File: src/rtl/buffer_reg_pkg.sv
// rtl/buffer_reg_pkg.sv - shared RW encoding, op decode and sizing helper for buffer registers
package buffer_reg_pkg;

    localparam logic RW_WRITE = 1'b0;
    localparam logic RW_READ  = 1'b1;

    typedef enum logic [2:0] {
        OP_IDLE  = 3'd0,
        OP_WRITE = 3'd1,
        OP_READ  = 3'd2,
        OP_OVF   = 3'd3,
        OP_UDF   = 3'd4
    } buf_op_e;

    // COUNT must represent 0..DEPTH inclusive, hence one bit more than the pointer.
    function automatic int count_width(input int depth);
        return $clog2(depth) + 1;
    endfunction

endpackage

File: src/rtl/fifo_storage_array.sv
// rtl/fifo_storage_array.sv - DEPTH x WIDTH register file, one sync write port, one async read port
module fifo_storage_array #(
    parameter  int WIDTH = 4,
    parameter  int DEPTH = 8,
    localparam int AW    = $clog2(DEPTH)
) (
    input  logic             i_clk,
    input  logic             i_wr_en,
    input  logic [AW-1:0]    i_wr_addr,
    input  logic [WIDTH-1:0] i_wr_data,
    input  logic [AW-1:0]    i_rd_addr,
    output logic [WIDTH-1:0] o_rd_data
);

    logic [WIDTH-1:0] r_mem [DEPTH];

    // Contents are don't-care after reset, so the array carries no reset.
    always_ff @(posedge i_clk) begin
        if (i_wr_en) begin
            r_mem[i_wr_addr] <= i_wr_data;
        end
    end

    assign o_rd_data = r_mem[i_rd_addr];

endmodule

File: src/rtl/fifo_buffer_register.sv
// rtl/fifo_buffer_register.sv - first-in first-out buffer register with count and error pulses
module fifo_buffer_register
    import buffer_reg_pkg::*;
#(
    parameter  int WIDTH = 4,
    parameter  int DEPTH = 8,
    localparam int PTR_W = $clog2(DEPTH),
    localparam int CNT_W = count_width(DEPTH)
) (
    input  logic             Clk,
    input  logic             Rst,
    input  logic             EN,
    input  logic             RW,
    input  logic [WIDTH-1:0] dataIn,
    output logic [WIDTH-1:0] dataOut,
    output logic             EMPTY,
    output logic             FULL,
    output logic [CNT_W-1:0] COUNT,
    output logic             OVF,
    output logic             UDF
);

    localparam logic [CNT_W-1:0] FULL_COUNT = CNT_W'(DEPTH);

    logic [PTR_W-1:0] r_wr_ptr;
    logic [PTR_W-1:0] r_rd_ptr;
    logic [CNT_W-1:0] r_count;
    logic [WIDTH-1:0] r_data_out;
    logic             r_ovf;
    logic             r_udf;

    logic             w_empty;
    logic             w_full;
    logic [WIDTH-1:0] w_rd_data;
    buf_op_e          w_op;

    // Full/empty come from the count alone; pointer equality is ambiguous.
    assign w_empty = (r_count == '0);
    assign w_full  = (r_count == FULL_COUNT);

    always_comb begin
        w_op = OP_IDLE;
        if (EN) begin
            if (RW == RW_WRITE) begin
                w_op = w_full ? OP_OVF : OP_WRITE;
            end else begin
                w_op = w_empty ? OP_UDF : OP_READ;
            end
        end
    end

    fifo_storage_array #(
        .WIDTH (WIDTH),
        .DEPTH (DEPTH)
    ) u_storage (
        .i_clk     (Clk),
        .i_wr_en   (w_op == OP_WRITE),
        .i_wr_addr (r_wr_ptr),
        .i_wr_data (dataIn),
        .i_rd_addr (r_rd_ptr),
        .o_rd_data (w_rd_data)
    );

    always_ff @(posedge Clk or negedge Rst) begin
        if (!Rst) begin
            r_wr_ptr   <= '0;
            r_rd_ptr   <= '0;
            r_count    <= '0;
            r_data_out <= '0;
            r_ovf      <= 1'b0;
            r_udf      <= 1'b0;
        end else begin
            r_ovf <= (w_op == OP_OVF);
            r_udf <= (w_op == OP_UDF);
            case (w_op)
                OP_WRITE: begin
                    r_wr_ptr <= r_wr_ptr + PTR_W'(1);
                    r_count  <= r_count + CNT_W'(1);
                end
                OP_READ: begin
                    r_data_out <= w_rd_data;
                    r_rd_ptr   <= r_rd_ptr + PTR_W'(1);
                    r_count    <= r_count - CNT_W'(1);
                end
                default: begin
                end
            endcase
        end
    end

    assign dataOut = r_data_out;
    assign COUNT   = r_count;
    assign EMPTY   = w_empty;
    assign FULL    = w_full;
    assign OVF     = r_ovf;
    assign UDF     = r_udf;

endmodule

File: config.mk
export PLATFORM = ihp-sg13g2
export DESIGN_NAME = fifo_buffer_register
export DESIGN_NICKNAME = d
export VERILOG_FILES = /design/src/rtl/buffer_reg_pkg.sv /design/src/rtl/fifo_storage_array.sv /design/src/rtl/fifo_buffer_register.sv
export SDC_FILE = /design/constraint.sdc
export NUM_CORES = 1
export LEC_CHECK = 0
export CAP_MARGIN = 20
export CORE_MARGIN = 24
export CORE_UTILIZATION = 43
export CTS_CLUSTER_SIZE = 8
export DETAILED_ROUTE_END_ITERATION = 8
export DONT_BUFFER_PORTS = 1
export HOLD_SLACK_MARGIN = 0.03
export PLACE_DENSITY_LB_ADDON = 0.3
export SYNTH_ARGS = -nofsm -noshare
export SYNTH_HDL_FRONTEND = slang
export SYNTH_SLANG_ARGS = --single-unit
File: constraint.sdc
create_clock -name Clk -period 3.1 [get_ports Clk]
set_input_delay 0.155 -clock Clk [delete_from_list [all_inputs] [get_ports Clk]]
set_output_delay 0.155 -clock Clk [all_outputs]
set_load 0.005 [all_outputs]
Word-level counts from Yosys, hierarchy flattened
Memory sizes are Yosys's and may differ from the RTL's. A register that Yosys moved wholly into a read port is not among the register bits.
Index checks and enable logic that the tools add are counted.
{"block": "word_totals", "register_bits": 12, "ram_bits": 32, "out_inout_bits": 12, "mem_count": 1}
{"name": "u_storage.r_mem", "words": 8, "word_bits": 4, "read_ports": 1, "rd_ports_with_merged_regs": 1, "wr": 1, "line_no": "fifo_storage_array.sv:15", "rtl": "logic [WIDTH-1:0] r_mem [DEPTH];"}
{"block": "classes", "n_eq_ne": 5, "muxes": 7, "add_sub_neg": 4, "n_reduce_logical": 3}
{"op": "3-bit two-way mux", "count": 3}
{"op": "4-bit one-hot mux with 2 select lines", "count": 1}
{"op": "3-bit by 1-bit adder with 3-bit output (second input constant)", "count": 2}
{"op": "3-bit by 2-bit equality test with 1-bit output (second input constant)", "count": 2}
{"op": "4-bit by 1-bit adder with 4-bit output (second input constant)", "count": 1}
{"op": "4-bit equality test (second input constant)", "count": 1}
{"op": "4-bit logical NOT", "count": 1}
{"op": "4-bit by 1-bit subtractor with 4-bit output (second input constant)", "count": 1}
{"op": "3-bit by 1-bit equality test with 1-bit output (second input constant)", "count": 1}
{"op": "3-bit equality test (second input constant)", "count": 1}
{"op": "1-bit two-way mux", "count": 2}
{"op": "2-bit two-way mux", "count": 1}
{"op": "2-bit nonzero test", "count": 1}
{"op": "1-bit logical NOT", "count": 1}

Depth between registers and ports, before layout
Gate-level depths: netlist (run 1).
{"block": "logic_depth", "depth_word": 7, "depth_mapped": 5, "ltp_nobuf": 4}

Cells and area by module
A second synthesis (run 1) with hierarchy kept.
{"block": "unflattened", "hier_cells": 162, "hier_area_um2": 4091.5}
{"module": "fifo_storage_array", "n_inst": 1, "cells_each": 94, "seq_area_each_um2": 1567.6, "area_each_um2": 2728.9}
{"module": "fifo_buffer_register", "n_inst": 1, "cells_each": 68, "seq_area_each_um2": 783.8, "area_each_um2": 1362.6}

Least setup slack after synthesis (run 1)
Ideal clock, no wire load.
{"block": "synth_timing", "path_kind": "reg-to-reg", "start": "reg r_count[2] (netlist: COUNT[2])", "end": "mem u_storage.r_mem[0][0]", "path_stages_with_launch": 5, "t_required_ns": 2.978, "slack_ns": 2.062, "synth_period_minus_slack_ns": 1.038, "arrival_ns": 0.916, "path_cell_list": "dfrbpq_1 nor3_1 a21o_1 nor4_2 mux2_1"}
{"block": "synth_between", "elab_chain_len": 7, "word_cells_on_any_way": 9}
{"item": "from (decl)", "line_no": "fifo_buffer_register.sv:27", "rtl": "logic [CNT_W-1:0] r_count;"}
{"item": "from (signal assigned)", "line_no": "fifo_buffer_register.sv:78", "rtl": "r_count <= r_count + CNT_W'(1);"}
{"item": "from (signal assigned)", "line_no": "fifo_buffer_register.sv:83", "rtl": "r_count <= r_count - CNT_W'(1);"}
{"item": "4-bit equality test / 4-bit logical NOT (equally long branches)", "line_no": "fifo_buffer_register.sv:39, fifo_buffer_register.sv:38"}
{"item": "2-bit two-way mux / 3-bit two-way mux (equally long branches)", "line_no": "fifo_buffer_register.sv:45, fifo_buffer_register.sv:47"}
{"item": "3-bit two-way mux (*)", "line_no": "fifo_buffer_register.sv:44", "rtl": "if (RW == RW_WRITE) begin"}
{"item": "3-bit two-way mux (*)", "line_no": "fifo_buffer_register.sv:43", "rtl": "if (EN) begin"}
{"item": "3-bit by 1-bit equality test with 1-bit output (*)", "line_no": "fifo_buffer_register.sv:57", "rtl": ".i_wr_en (w_op == OP_WRITE),"}
{"item": "1-bit two-way mux (*)", "line_no": "fifo_storage_array.sv:19", "rtl": "if (i_wr_en) begin"}
{"item": "1-bit two-way mux (not written as such) (*)", "line_no": "fifo_storage_array.sv:20", "rtl": "r_mem[i_wr_addr] <= i_wr_data;"}
{"item": "to (decl)", "line_no": "fifo_storage_array.sv:15"}
Mark *: on every way between the ends. The rest lies on a longest branch, timed or not.

==> results.md, run 1 <==
- Layout Nets: 227
- Clk pwr share: 11.0%
- DR WL Metal3: 2950 µm
- Crit end category: flip-flop
- Number of vias per cell: 6.49
- Die width: 146 µm
- Largest net degree at the start of global routing: 9
- Initial DRC Count: 83
- Unrepaired setup endpoints after global routing: no
- Hold wc startpoint: dataIn[0]
- Critical Path Fanout Max: 8
- Psw: 0.452 mW
- R2R Setup Slk: 1.73 ns
- Yosys reg bits: 48
- Post-synthesis xor/xnor area fraction: 2.09%
- Max-fanout violation count: 0
- Well Taps: 0
- Clock Skews: 0.00435 ns
- Synth Instances: 169
- Vias in the first global route: 1,561
- Fin. max-slew vios: 0
- Shortest period the worst path allows: 1.37 ns
- Initial antenna violation count: 0
- Buffers on Ports: 0
- DRC: 0
- Top layer in use: Metal4
- Syn Area/Cell: 24.6 µm²
- Longest Clk Path Bufs: 2
- Worst EP arrival: 1.48 ns
- Hpwl dp: 4690 µm
- Seq/Total Area, Yosys: 56.5%
- # setup viols final: 0
- Area growth syn-to-layout: 10.2%
- Via count: 1,409
- Startpoint types: flip-flop
- CTS tree: done
- H-tree Lvls: 3
- Row Count: 25
- Fmax: 0.729 GHz
- Yosys cell types: 30
- Flop pwr share: 63.9%
- Leading area contributor after synthesis: dfrbpq_1
- Final Cycle Share: 44.2%
- Max VDD drop: 2250 µV
- Hold Path Depth: 1
- Worst Hold End: u_storage.r_mem[2][0]$_DFFE_PP_
- Antenna diodes: 0
- CTS Sinks: 48
- Internal Pwr Total: 1.68 mW
- Post-DR wirelength/cell: 28.5 µm
- Leakage: 320 nW
- Beginning of the worst register-to-register path: r_rd_ptr[0]$_DFFE_PN0P_
- Post-layout util: 49.3%
- Detailed Routing Iterations Pass 1: 4
- Die Y: 146 µm
- Mux contribution to synthesized area: 26.8%
- Final WL: 6190 µm
- Mapped cell area: 4160 µm²
- Sw Share: 21.2%
- Wire length on Metal2: 3080 µm
- HP Class: in2reg
- Logic pwr share: 25.1%
- Finished Layout Cells: 217
- Worst setup margin: 1.73 ns
- Pre-CTS setup slack: 1.72 ns
- Number of CTS-inserted buffers: 9
- Io pins: 20
- Initial core utilization: 44.8%
- Tot GR Track Use: 4.24%
- Register-to-Register Path Depth: 5
- Final Hold Viols: 0
- Final setup TNS: 0 ns
- Top cells by area, synth: dfrbpq_1 (56%), mux2_1 (23%), mux4_1 (3.7%)
- Proportion of layout cells with a drive suffix above 1: 7.83%
- Worst-Skew Late Latency: 0.23 ns
- Worst Tran Pin Value: 0.400 ns
- Die area: 21,400 µm²
- Status: finished, final reports clean
- Slew Limit Headroom: 84.1%
- Post-route ant nets: 0
- Simple-Gate Fraction of Synth Area: 8.71%
- CTS clock-pin slew for the worst setup and hold paths: 0.05 ns
- First-pass GRT wire length: 10,100 µm
- Placed instance count: 202
- Postcts setup bufs: 0
- Worst flop-to-flop path endpoint: dataOut[3]$_DFFE_PN0P_
- Warning count from the yosys run: 1
- Pwr per Cell Area: 464 nW/µm²
- Grt ovf: 0
- Largest family of logic cells by synthesized area: multiplexers
- Worst setup path category: reg2reg
- Compound-Gate Fraction of Synth Area: 2.87%
- Routed Metal4 length: 158 µm
- Area fraction of the dominant cell type after synthesis: 56.5%
- Core area: 9300 µm²
- RePlAce Congestion: 0.497
- Req. time, crit path: 3.21 ns
- Clock root buffer: buf_4
- Max Cap Viol: 0
## repair_timing
item	CTS	global route
resized for setup	0	0
endpoints found under the hold margin	6	0
hold buffers	6	0
## cell usage in the layout (no fill, tap or decap), drive strengths merged, types with 2 or more instances in the layout
cell / count
o21ai: 5
mux2: 53
inv: 6
nor3: 5
nand2: 4
nand4: 4
a21oi: 5
tiehi: 32
dlygate4sd3: 6
nand3: 4
nor2b: 3
and2: 2
mux4: 4
dfrbpq: 48
xnor2: 5
nor4: 5
nor2: 3
buf: 17
## synth_stat cells, drive strengths merged
library cell,instances
nor4,5
nand2,4
tiehi,1
inv,6
a21o,1
a22oi,1
dfrbpq,48
and3,1
o21ai,5
nand3,4
mux2,53
buf,6
a21oi,5
or3,1
xnor2,5
mux4,4
nor2b,3
and2,2
nand2b,1
nor3,5
nand4,4
xor2,1
nor2,3
## routing by layer
layer,global-route usage [%],up-vias
Metal1,-,721
Metal2,10.4,656
Metal3,6.93,32
Metal4,0,0
Metal5,0,-
## power groups by stage
stage	Sequential, mW	Clock (mW)	Combinational, mW
6_report	1.36	0.234	0.535
5_1_grt	1.39	0.263	0.589
4_1_cts	1.37	0.239	0.540
3_5_place_dp	1.38	0	0.529
3_3_place_gp	1.38	0	0.505
2_1_floorplan	1.32	0	0.499
## through the flow
step	area, µm²	total power [mW]	hold WS (ns)
after floorplan	4390	1.82	0.233
after global placement	4360	1.89	0.244
after detailed placement	4360	1.91	0.245
after CTS	4590	2.14	0.0491
after global routing	4590	2.24	0.0338
final	4590	2.13	0.0533
## worst max path at each step
stage,from,to,slack (ns),cells after the start
2_1_floorplan,COUNT[2]$_DFFE_PN0P_,u_storage.r_mem[0][0]$_DFFE_PP_,2.06,4
3_3_place_gp,COUNT[0]$_DFFE_PN0P_,u_storage.r_mem[7][2]$_DFFE_PP_,1.80,4
3_5_place_dp,r_rd_ptr[0]$_DFFE_PN0P_,dataOut[3]$_DFFE_PN0P_,1.72,5
4_1_cts,r_rd_ptr[0]$_DFFE_PN0P_,dataOut[3]$_DFFE_PN0P_,1.72,5
5_1_grt,r_rd_ptr[0]$_DFFE_PN0P_,dataOut[3]$_DFFE_PN0P_,1.65,5
6_report,r_rd_ptr[0]$_DFFE_PN0P_,dataOut[3]$_DFFE_PN0P_,1.73,5
## registers in the layout, indices dropped and copies added, names as in the netlist
| register | count |
|---|---|
| COUNT | 4 |
| OVF | 1 |
| UDF | 1 |
| dataOut | 4 |
| r_rd_ptr | 3 |
| r_wr_ptr | 3 |
| u_storage.r_mem | 32 |
## layout make-up
class	instances	area, µm²
Clock buffer	9	131
Fill cell	507	4710
Inverter	6	34.5
Multi-Input combinational cell	108	1680
Sequential cell	48	2350
Tie cell	32	232
Timing Repair Buffer	14	156
## worst max-delay path, stage by stage (launching register included)
cell and delay [ns]:
dfrbpq_1 0.29, buf_1 0.20, buf_1 0.25, mux2_1 0.21, mux4_1 0.19, mux2_1 0.11
## kinds of logic after synthesis
| group | after synthesis |
|---|---|
| xor+xnor | 6 |
| other cells | 1 |
| compound gates | 12 |
| buf+inv | 12 |
| simple gates | 33 |
| flops | 48 |
| mux | 57 |
(Power assumes the default switching activity.)
==> run 2, diff against run 1 <==
Settings changed: ABC_AREA set to 1.
Clock period 3.1 ns to 1.31 ns, I/O delays scaled along.
==> run 2 against run 1 <==
  * Utilization is 0.79 points higher
  * Via count is 22% higher
  * Combinational power up 110%
  * Global-route usage up 0.47 points
  * Critical endpoint is now u_storage.r_mem[4][0]$_DFFE_PP_
==> results.md, run 2 <==
- Post-synthesis xor/xnor area fraction: 2.86% (+0.77 points)
- Final WL: 6850 µm (+11%)
- Clock root buffer: buf_4
- Clk pwr share: 11.4% (+0.4 points)
- Longest Clk Path Bufs: 2 (unchanged)
- Warning count from the yosys run: 1 (unchanged)
- Max Cap Viol: 0 (unchanged)
- Worst Tran Pin Value: 0.262 ns (-0.138 ns)
- Grt ovf: 0 (unchanged)
- CTS Sinks: 48 (unchanged)
- Psw: 1.30 mW (+190%)
- Final Cycle Share: 87.0% (+43 points)
- Initial antenna violation count: 0 (unchanged)
- Vias in the first global route: 1,821 (+17%)
- H-tree Lvls: 3 (unchanged)
- # setup viols final: 0 (unchanged)
- Layout Nets: 308 (+36%)
- Pwr per Cell Area: 1070 nW/µm² (+130%)
- Simple-Gate Fraction of Synth Area: 18.7% (+9.9 points)
- Syn Area/Cell: 16.6 µm² (-33%)
- Number of CTS-inserted buffers: 9 (unchanged)
- Area growth syn-to-layout: 13.3%
- Startpoint types: flip-flop
- Fillers: 519 (+2.4%)
- Die area: 21,100 µm² (-1.8%)
- Die Y: 145 µm (-0.88%)
- Finished Layout Cells: 298 (+37%)
- Hpwl dp: 5120 µm (+9.1%)
- Initial core utilization: 44.3% (-0.52 points)
- Yosys cell types: 22 (-27%)
- Commonest non-fill, non-tap cell in the layout: dfrbpq_1
- Unrepaired setup endpoints after global routing: no
- DRC: 0 (unchanged)
- Internal Pwr Total: 3.63 mW (+120%)
- Post-DR wirelength/cell: 23.0 µm (-19%)
- Proportion of layout cells with a drive suffix above 1: 11.1% (+3.2 points)
- Routed Metal4 length: 192 µm (+22%)
- Slew Limit Headroom: 89.6% (+5.5 points)
- Fin. max-slew vios: 0 (unchanged)
- Row Count: 25 (unchanged)
- Flop pwr share: 65.8% (+1.9 points)
- Multi-input gate area in the final layout: 1480 µm² (-12%)
- Mux contribution to synthesized area: 0% (-27 points)
- Logic pwr share: 22.7% (-2.4 points)
- Final setup TNS: 0 ns (unchanged)
- Commonest non-fill, non-tap cells in the layout: dfrbpq_1 (48), a21oi_1 (34), tiehi (32)
- Placed inst area: 4300 µm² (-1.3%)
- Beginning of the worst register-to-register path: COUNT[0]$_DFFE_PN0P_
- Initial DRC Count: 115 (+39%)
- Top_reg_cell synth: dfrbpq_1
- Worst Setup SP: COUNT[0]$_DFFE_PN0P_
- Yosys reg bits: 48 (unchanged)
- Largest family of logic cells by synthesized area: simple AND/OR/NAND/NOR gates
- Via count: 1,722 (+22%)
- Die width: 145 µm (-0.88%)
- Max-fanout violation count: 0 (unchanged)
- Mapped cell area: 4060 µm² (-2.6%)
- Antenna diodes: 0 (unchanged)
- Area fraction of the dominant cell type after synthesis: 58.0% (+1.5 points)
- Well Taps: 0 (unchanged)
- Core area: 9160 µm² (-1.5%)
- Shortest period the worst path allows: 1.14 ns (-0.232 ns)
- DR WL Metal3: 3070 µm (+4.2%)
- Req. time, crit path: 1.41 ns (-1.80 ns)
- CTS clock-pin slew for the worst setup and hold paths: 0.05 ns (about the same)
- Leading area contributor after synthesis: dfrbpq_1
- Worst-Skew Late Latency: 0.23 ns (about the same)
- Top-count cell post-synth: dfrbpq_1
- Post_cts resized: 0 (unchanged)
- Compound-Gate Fraction of Synth Area: 15.1% (+12 points)
- Final Hold Viols: 0 (unchanged)
- Leakage: 307 nW (-4.0%)
- Buffers on Ports: 0 (unchanged)
- Max VDD drop: 8560 µV (+280%)
- Sequential cell area: 2350 µm² (unchanged)
- Seq/Total Area, Yosys: 58.0% (+1.5 points)
- Io pins: 20 (unchanged)
- Commonest cells in the netlist: dfrbpq_1 (48), a21oi_1 (34), nand2_1 (29), o21ai_1 (29)
- Placed instance count: 278 (+38%)
- Post-route ant nets: 0 (unchanged)
- Hold wc startpoint: dataIn[0]
- Final instance area: 4590 µm² (+0.12%)
- Tot Pwr: 4.93 mW (+130%)
- Worst EP arrival: 1.24 ns (-0.24 ns)
- Fmax: 0.877 GHz (+20%)
- HP Class: in2reg
- Synth Instances: 245 (+45%)
- Number of vias per cell: 5.78 (-11%)
- Worst setup path category: reg2reg
- Detailed Routing Iterations Pass 1: 4 (unchanged)
- Critical Path Fanout Max: 8 (unchanged)
- Wire length on Metal2: 3580 µm (+16%)
- RePlAce Congestion: 0.472 (-5.0%)
- CTS tree: done
- Most flops, register: u_storage.r_mem
- Crit end category: flip-flop
- Sw Share: 26.4% (+5.2 points)
- Largest register FFs: 32 (unchanged)
- Largest net degree at the start of global routing: 17 (+8)
- Tot GR Track Use: 4.71% (+0.47 points)
- Top cells by area, synth: dfrbpq_1 (58%), a21oi_1 (7.6%), o21ai_1 (6.5%)
- Status: finished, final reports clean
- First-pass GRT wire length: 11,000 µm (+9.0%)
- Clock Skews: 0.00563 ns (+0.00128 ns)
run 2: changes by cell type in the layout (fill, tap and decap cells not counted), moves of 22 or more:
cell     previous run  this run
a21oi_1             4        34
inv_1               5        27
mux2_1             53         0
nand2_1             4        29
nor2_1              2        27
o21ai_1             5        29
run 2: cell type report:
class | count | share of cell area, %
Inverter | 30 | 3.75
Clock buffer | 9 | 2.84
Multi-Input combinational cell | 161 | 32.3
Tie cell | 32 | 5.06
Timing Repair Buffer | 18 | 4.86
Sequential cell | 48 | 51.2
run 2: power by group through the flow:
| stage | clock network, mW | registers (mW) | logic (mW) |
|---|---|---|---|
| floorplan | 0 | 3.13 | 0.913 |
| global placement | 0 | 3.27 | 1.06 |
| detailed placement | 0 | 3.29 | 1.09 |
| CTS | 0.582 | 3.26 | 1.11 |
| global route | 0.639 | 3.32 | 1.28 |
| finish | 0.564 | 3.25 | 1.12 |
run 2: cell families (layout without fill, tap and decap cells):
| group | after synthesis | count (layout) |
|---|---|---|
| other | 1 | 32 |
| buffers and inverters | 35 | 57 |
| DFF | 48 | 48 |
| and+or+nand+nor | 87 | 87 |
| AOI/OAI and AO/OA | 66 | 66 |
| xor gates and xnor gates | 8 | 8 |
run 2: path summary, 6_finish.rpt:
path / endpoint / slack, ns / cells past startpoint
max in group asynchronous: dataOut[0]$_DFFE_PN0P_ / 0.54 / 3
worst min-delay path: u_storage.r_mem[6][0]$_DFFE_PP_ / 0.05 / 2
worst max register to register: u_storage.r_mem[4][0]$_DFFE_PP_ / 0.17 / 8
worst min register to register: u_storage.r_mem[7][1]$_DFFE_PP_ / 0.30 / 2
min in group asynchronous: dataOut[1]$_DFFE_PN0P_ / 0.48 / 2
worst max-delay path: u_storage.r_mem[4][0]$_DFFE_PP_ / 0.17 / 8
run 2: timing repair:
item	in CTS	in global routing
hold buffers	7	0
setup endpoints to repair	0	2
setup buffers	0	1
endpoints found under the hold margin	26	0
run 2: layer usage:
metal	vias up	part of all wire [%]	GRT usage, %
Metal1	925	-	-
Metal2	767	52	11.8
Metal3	30	45	7.53
Metal4	0	2.8	0
Metal5	-	0	0
run 2: worst max-delay path, cell delays in order (launching register included):
cell and delay, ns:
dfrbpq_1 0.25, inv_4 0.06, nand3_1 0.08, nand2_2 0.09
inv_2 0.05, nand2b_2 0.10, nor3_2 0.24, nor2_1 0.08
a21oi_1 0.08
run 2: per-stage QoR:
stage          setup slack (ns)  utilization (%)  hold slack [ns]
2_1_floorplan             0.347                -            0.163
3_3_place_gp              0.190             47.0            0.169
3_5_place_dp              0.152             47.0            0.170
4_1_cts                   0.127             49.6           0.0448
5_1_grt                 0.00792             50.1           0.0538
6_report                  0.170             50.1           0.0530
==> run 3, diff against run 2 <==
Clock period 1.31 ns to 1.4 ns, I/O delays scaled along.
==> run 3 against run 2 <==
  * Total power fell by 6.9%
  * Highest routed layer unchanged
  * Worst setup slack got worse by 0.0068 ns
  * Critical path depth did not move
  * Cell area fell by 1.1%
  * Worst hold slack got worse by 0.00059 ns
  * Die area did not move
  * Global-route usage fell by 0.094 points
==> results.md, run 3 (same netlist as run 2, synthesis figures left out) <==
- Status: finished, final reports clean
- Longest Clk Path Bufs: 2 (unchanged)
- Req. time, crit path: 1.50 ns (+0.09 ns)
- Worst EP arrival: 1.34 ns (+0.10 ns)
- Final setup TNS: 0 ns (unchanged)
- Unrepaired setup endpoints after global routing: no
- Beginning of the worst register-to-register path: COUNT[1]$_DFFE_PN0P_
- Number of vias per cell: 5.73 (-0.92%)
- Crit end category: flip-flop
- Tot Pwr: 4.59 mW (-6.9%)
- Slew Limit Headroom: 87.4% (-2.2 points)
- Internal Pwr Total: 3.38 mW (-6.8%)
- Well Taps: 0 (unchanged)
- CTS tree: done
- Grt ovf: 0 (unchanged)
- Worst-Skew Late Latency: 0.23 ns (about the same)
- Vias in the first global route: 1,798 (-1.3%)
- Max-fanout violation count: 0 (unchanged)
- Final instance area: 4550 µm² (-1.1%)
- Leakage: 309 nW (+0.45%)
- Flop pwr share: 66.3% (+0.5 points)
- Placed inst area: 4280 µm² (-0.59%)
- Clock root buffer: buf_4
- # setup viols final: 0 (unchanged)
- Via count: 1,689 (-1.9%)
- Initial DRC Count: 130 (+13%)
- Row Count: 25 (unchanged)
- Most flops, register: u_storage.r_mem
- Pwr per Cell Area: 1010 nW/µm² (-5.9%)
- Initial core utilization: 44.3% (unchanged)
- Worst setup path category: reg2reg
- Sw Share: 26.3% (-0.047 points)
- Area growth syn-to-layout: 12.1%
- CP peak stage delay: 0.28 ns (+0.03 ns)
- Fin. max-slew vios: 0 (unchanged)
- Die Y: 145 µm (unchanged)
- Layout Nets: 305 (-0.97%)
- Startpoint types: flip-flop
- CP max stage cell: nor3_2
- Max Cap Viol: 0 (unchanged)
- Tot GR Track Use: 4.62% (-0.094 points)
- Postcts setup bufs: 0 (unchanged)
- Clock Skews: 0.00898 ns (+0.00335 ns)
- Crit path cell chain: nor2_2 -> nand3_1 -> nand2_2 -> inv_2 -> nand2b_2 -> nor3_2 -> nor2_1 -> a21oi_1
- Logic pwr share: 22.4% (-0.3 points)
- First-pass GRT wire length: 10,900 µm (-0.46%)
- Hold wc startpoint: dataIn[0]
- Shortest period the worst path allows: 1.24 ns (+0.0968 ns)
- Final WL: 6770 µm (-1.2%)
- Final Cycle Share: 88.3% (+1.3 points)
- Core area: 9160 µm² (unchanged)
- Crit path max-delay family: simple AND/OR/NAND/NOR gates
- Commonest non-fill, non-tap cell in the layout: dfrbpq_1
- Hpwl dp: 5040 µm (-1.6%)
- Critical Path Fanout Max: 8 (unchanged)
- Max VDD drop: 7680 µV (-10%)
- Number of CTS-inserted buffers: 9 (unchanged)
- Commonest non-fill, non-tap cells in the layout: dfrbpq_1 (48), a21oi_1 (34), tiehi (32)
- Die width: 145 µm (unchanged)
- CTS Sinks: 48 (unchanged)
- DRC: 0 (unchanged)
- Fmax: 0.809 GHz (-7.8%)
- CTS clock-pin slew for the worst setup and hold paths: 0.05 ns (about the same)
- Buffers on Ports: 0 (unchanged)
- Crit path buffers/inverters: 1 (-1)
- Io pins: 20 (unchanged)
- Largest register FFs: 32 (unchanged)
- Clk pwr share: 11.3% (about the same)
- Proportion of layout cells with a drive suffix above 1: 9.83% (-1.2 points)
- Fillers: 534 (+2.9%)
- H-tree Lvls: 3 (unchanged)
- Final Hold Viols: 0 (unchanged)
- Post-route ant nets: 0 (unchanged)
- Psw: 1.21 mW (-7.1%)
- HP Class: in2reg
- RePlAce Congestion: 0.471 (-0.23%)
- WHS: 0.0524 ns (-0.000587 ns)
- Initial antenna violation count: 0 (unchanged)
- Worst Setup SP: COUNT[1]$_DFFE_PN0P_
- Post-DR wirelength/cell: 22.9 µm (-0.15%)
- Detailed Routing Iterations Pass 1: 4 (unchanged)
- Antenna diodes: 0 (unchanged)
- Largest net degree at the start of global routing: 17 (unchanged)
- Worst Tran Pin Value: 0.317 ns (+0.0547 ns)
- Die area: 21,100 µm² (unchanged)
==> run 3: changes by cell type in the layout (fill, tap and decap cells not counted) <==
cell | before | now
buf_2 | 3 | 1
buf_8 | 1 | 0
buf_1 | 6 | 7
buf_4 | 10 | 9
==> run 3: cell type report <==
class / count / area (µm²) / share of cell area (%)
Inverter: 30 / 172 / 3.79
Clock buffer: 9 / 131 / 2.87
Multi-Input combinational cell: 161 / 1480 / 32.7
Sequential cell: 48 / 2350 / 51.7
Timing Repair Buffer: 15 / 174 / 3.83
Tie cell: 32 / 232 / 5.11
==> run 3: layer usage <==
metal   global-route usage (%)  routed length (µm)  vias to the layer above  share of wire (%)
Metal2                    11.7                3750                      756                 55
Metal1                       -                   -                      915                  -
Metal4                       0                  76                        0                1.1
Metal3                    7.28                2940                       18                 43
Metal5                       0                   0                        -                  0
==> run 3: what timing repair did <==
item	in CTS	in global routing
hold endpoints to repair	25	0
hold buffers	7	0
setup endpoints to repair	0	0
gates resized for setup	0	0
==> run 3: stage by stage <==
step | worst slack (ns) | util (%) | instances
detailed placement | 0.209 | 46.7 | 276
finish | 0.164 | 49.6 | 295
floorplan | 0.437 | - | 276
global route | 0.0595 | 49.6 | 295
CTS | 0.190 | 49.4 | 292
global placement | 0.268 | 46.7 | 276
==> run 3: power groups by stage <==
| stage | registers [mW] | logic (mW) | clock network, mW |
|---|---|---|---|
| after global placement | 3.07 | 0.973 | 0 |
| after global routing | 3.11 | 1.19 | 0.594 |
| after floorplan | 2.93 | 0.854 | 0 |
| after CTS | 3.06 | 1.02 | 0.538 |
| after detailed placement | 3.08 | 0.995 | 0 |
| final | 3.04 | 1.03 | 0.520 |
==> run 3: path summary, 6_finish.rpt <==
path / to / slack (ns) / cells past startpoint
setup / recovery: u_storage.r_mem[0][2]$_DFFE_PP_ / 0.16 / 8
hold reg to reg: u_storage.r_mem[3][2]$_DFFE_PP_ / 0.29 / 2
min in group asynchronous: dataOut[3]$_DFFE_PN0P_ / 0.50 / 2
setup reg to reg: u_storage.r_mem[0][2]$_DFFE_PP_ / 0.16 / 8
max in group asynchronous: r_rd_ptr[2]$_DFFE_PN0P_ / 0.61 / 3
hold / removal: u_storage.r_mem[4][0]$_DFFE_PP_ / 0.05 / 2
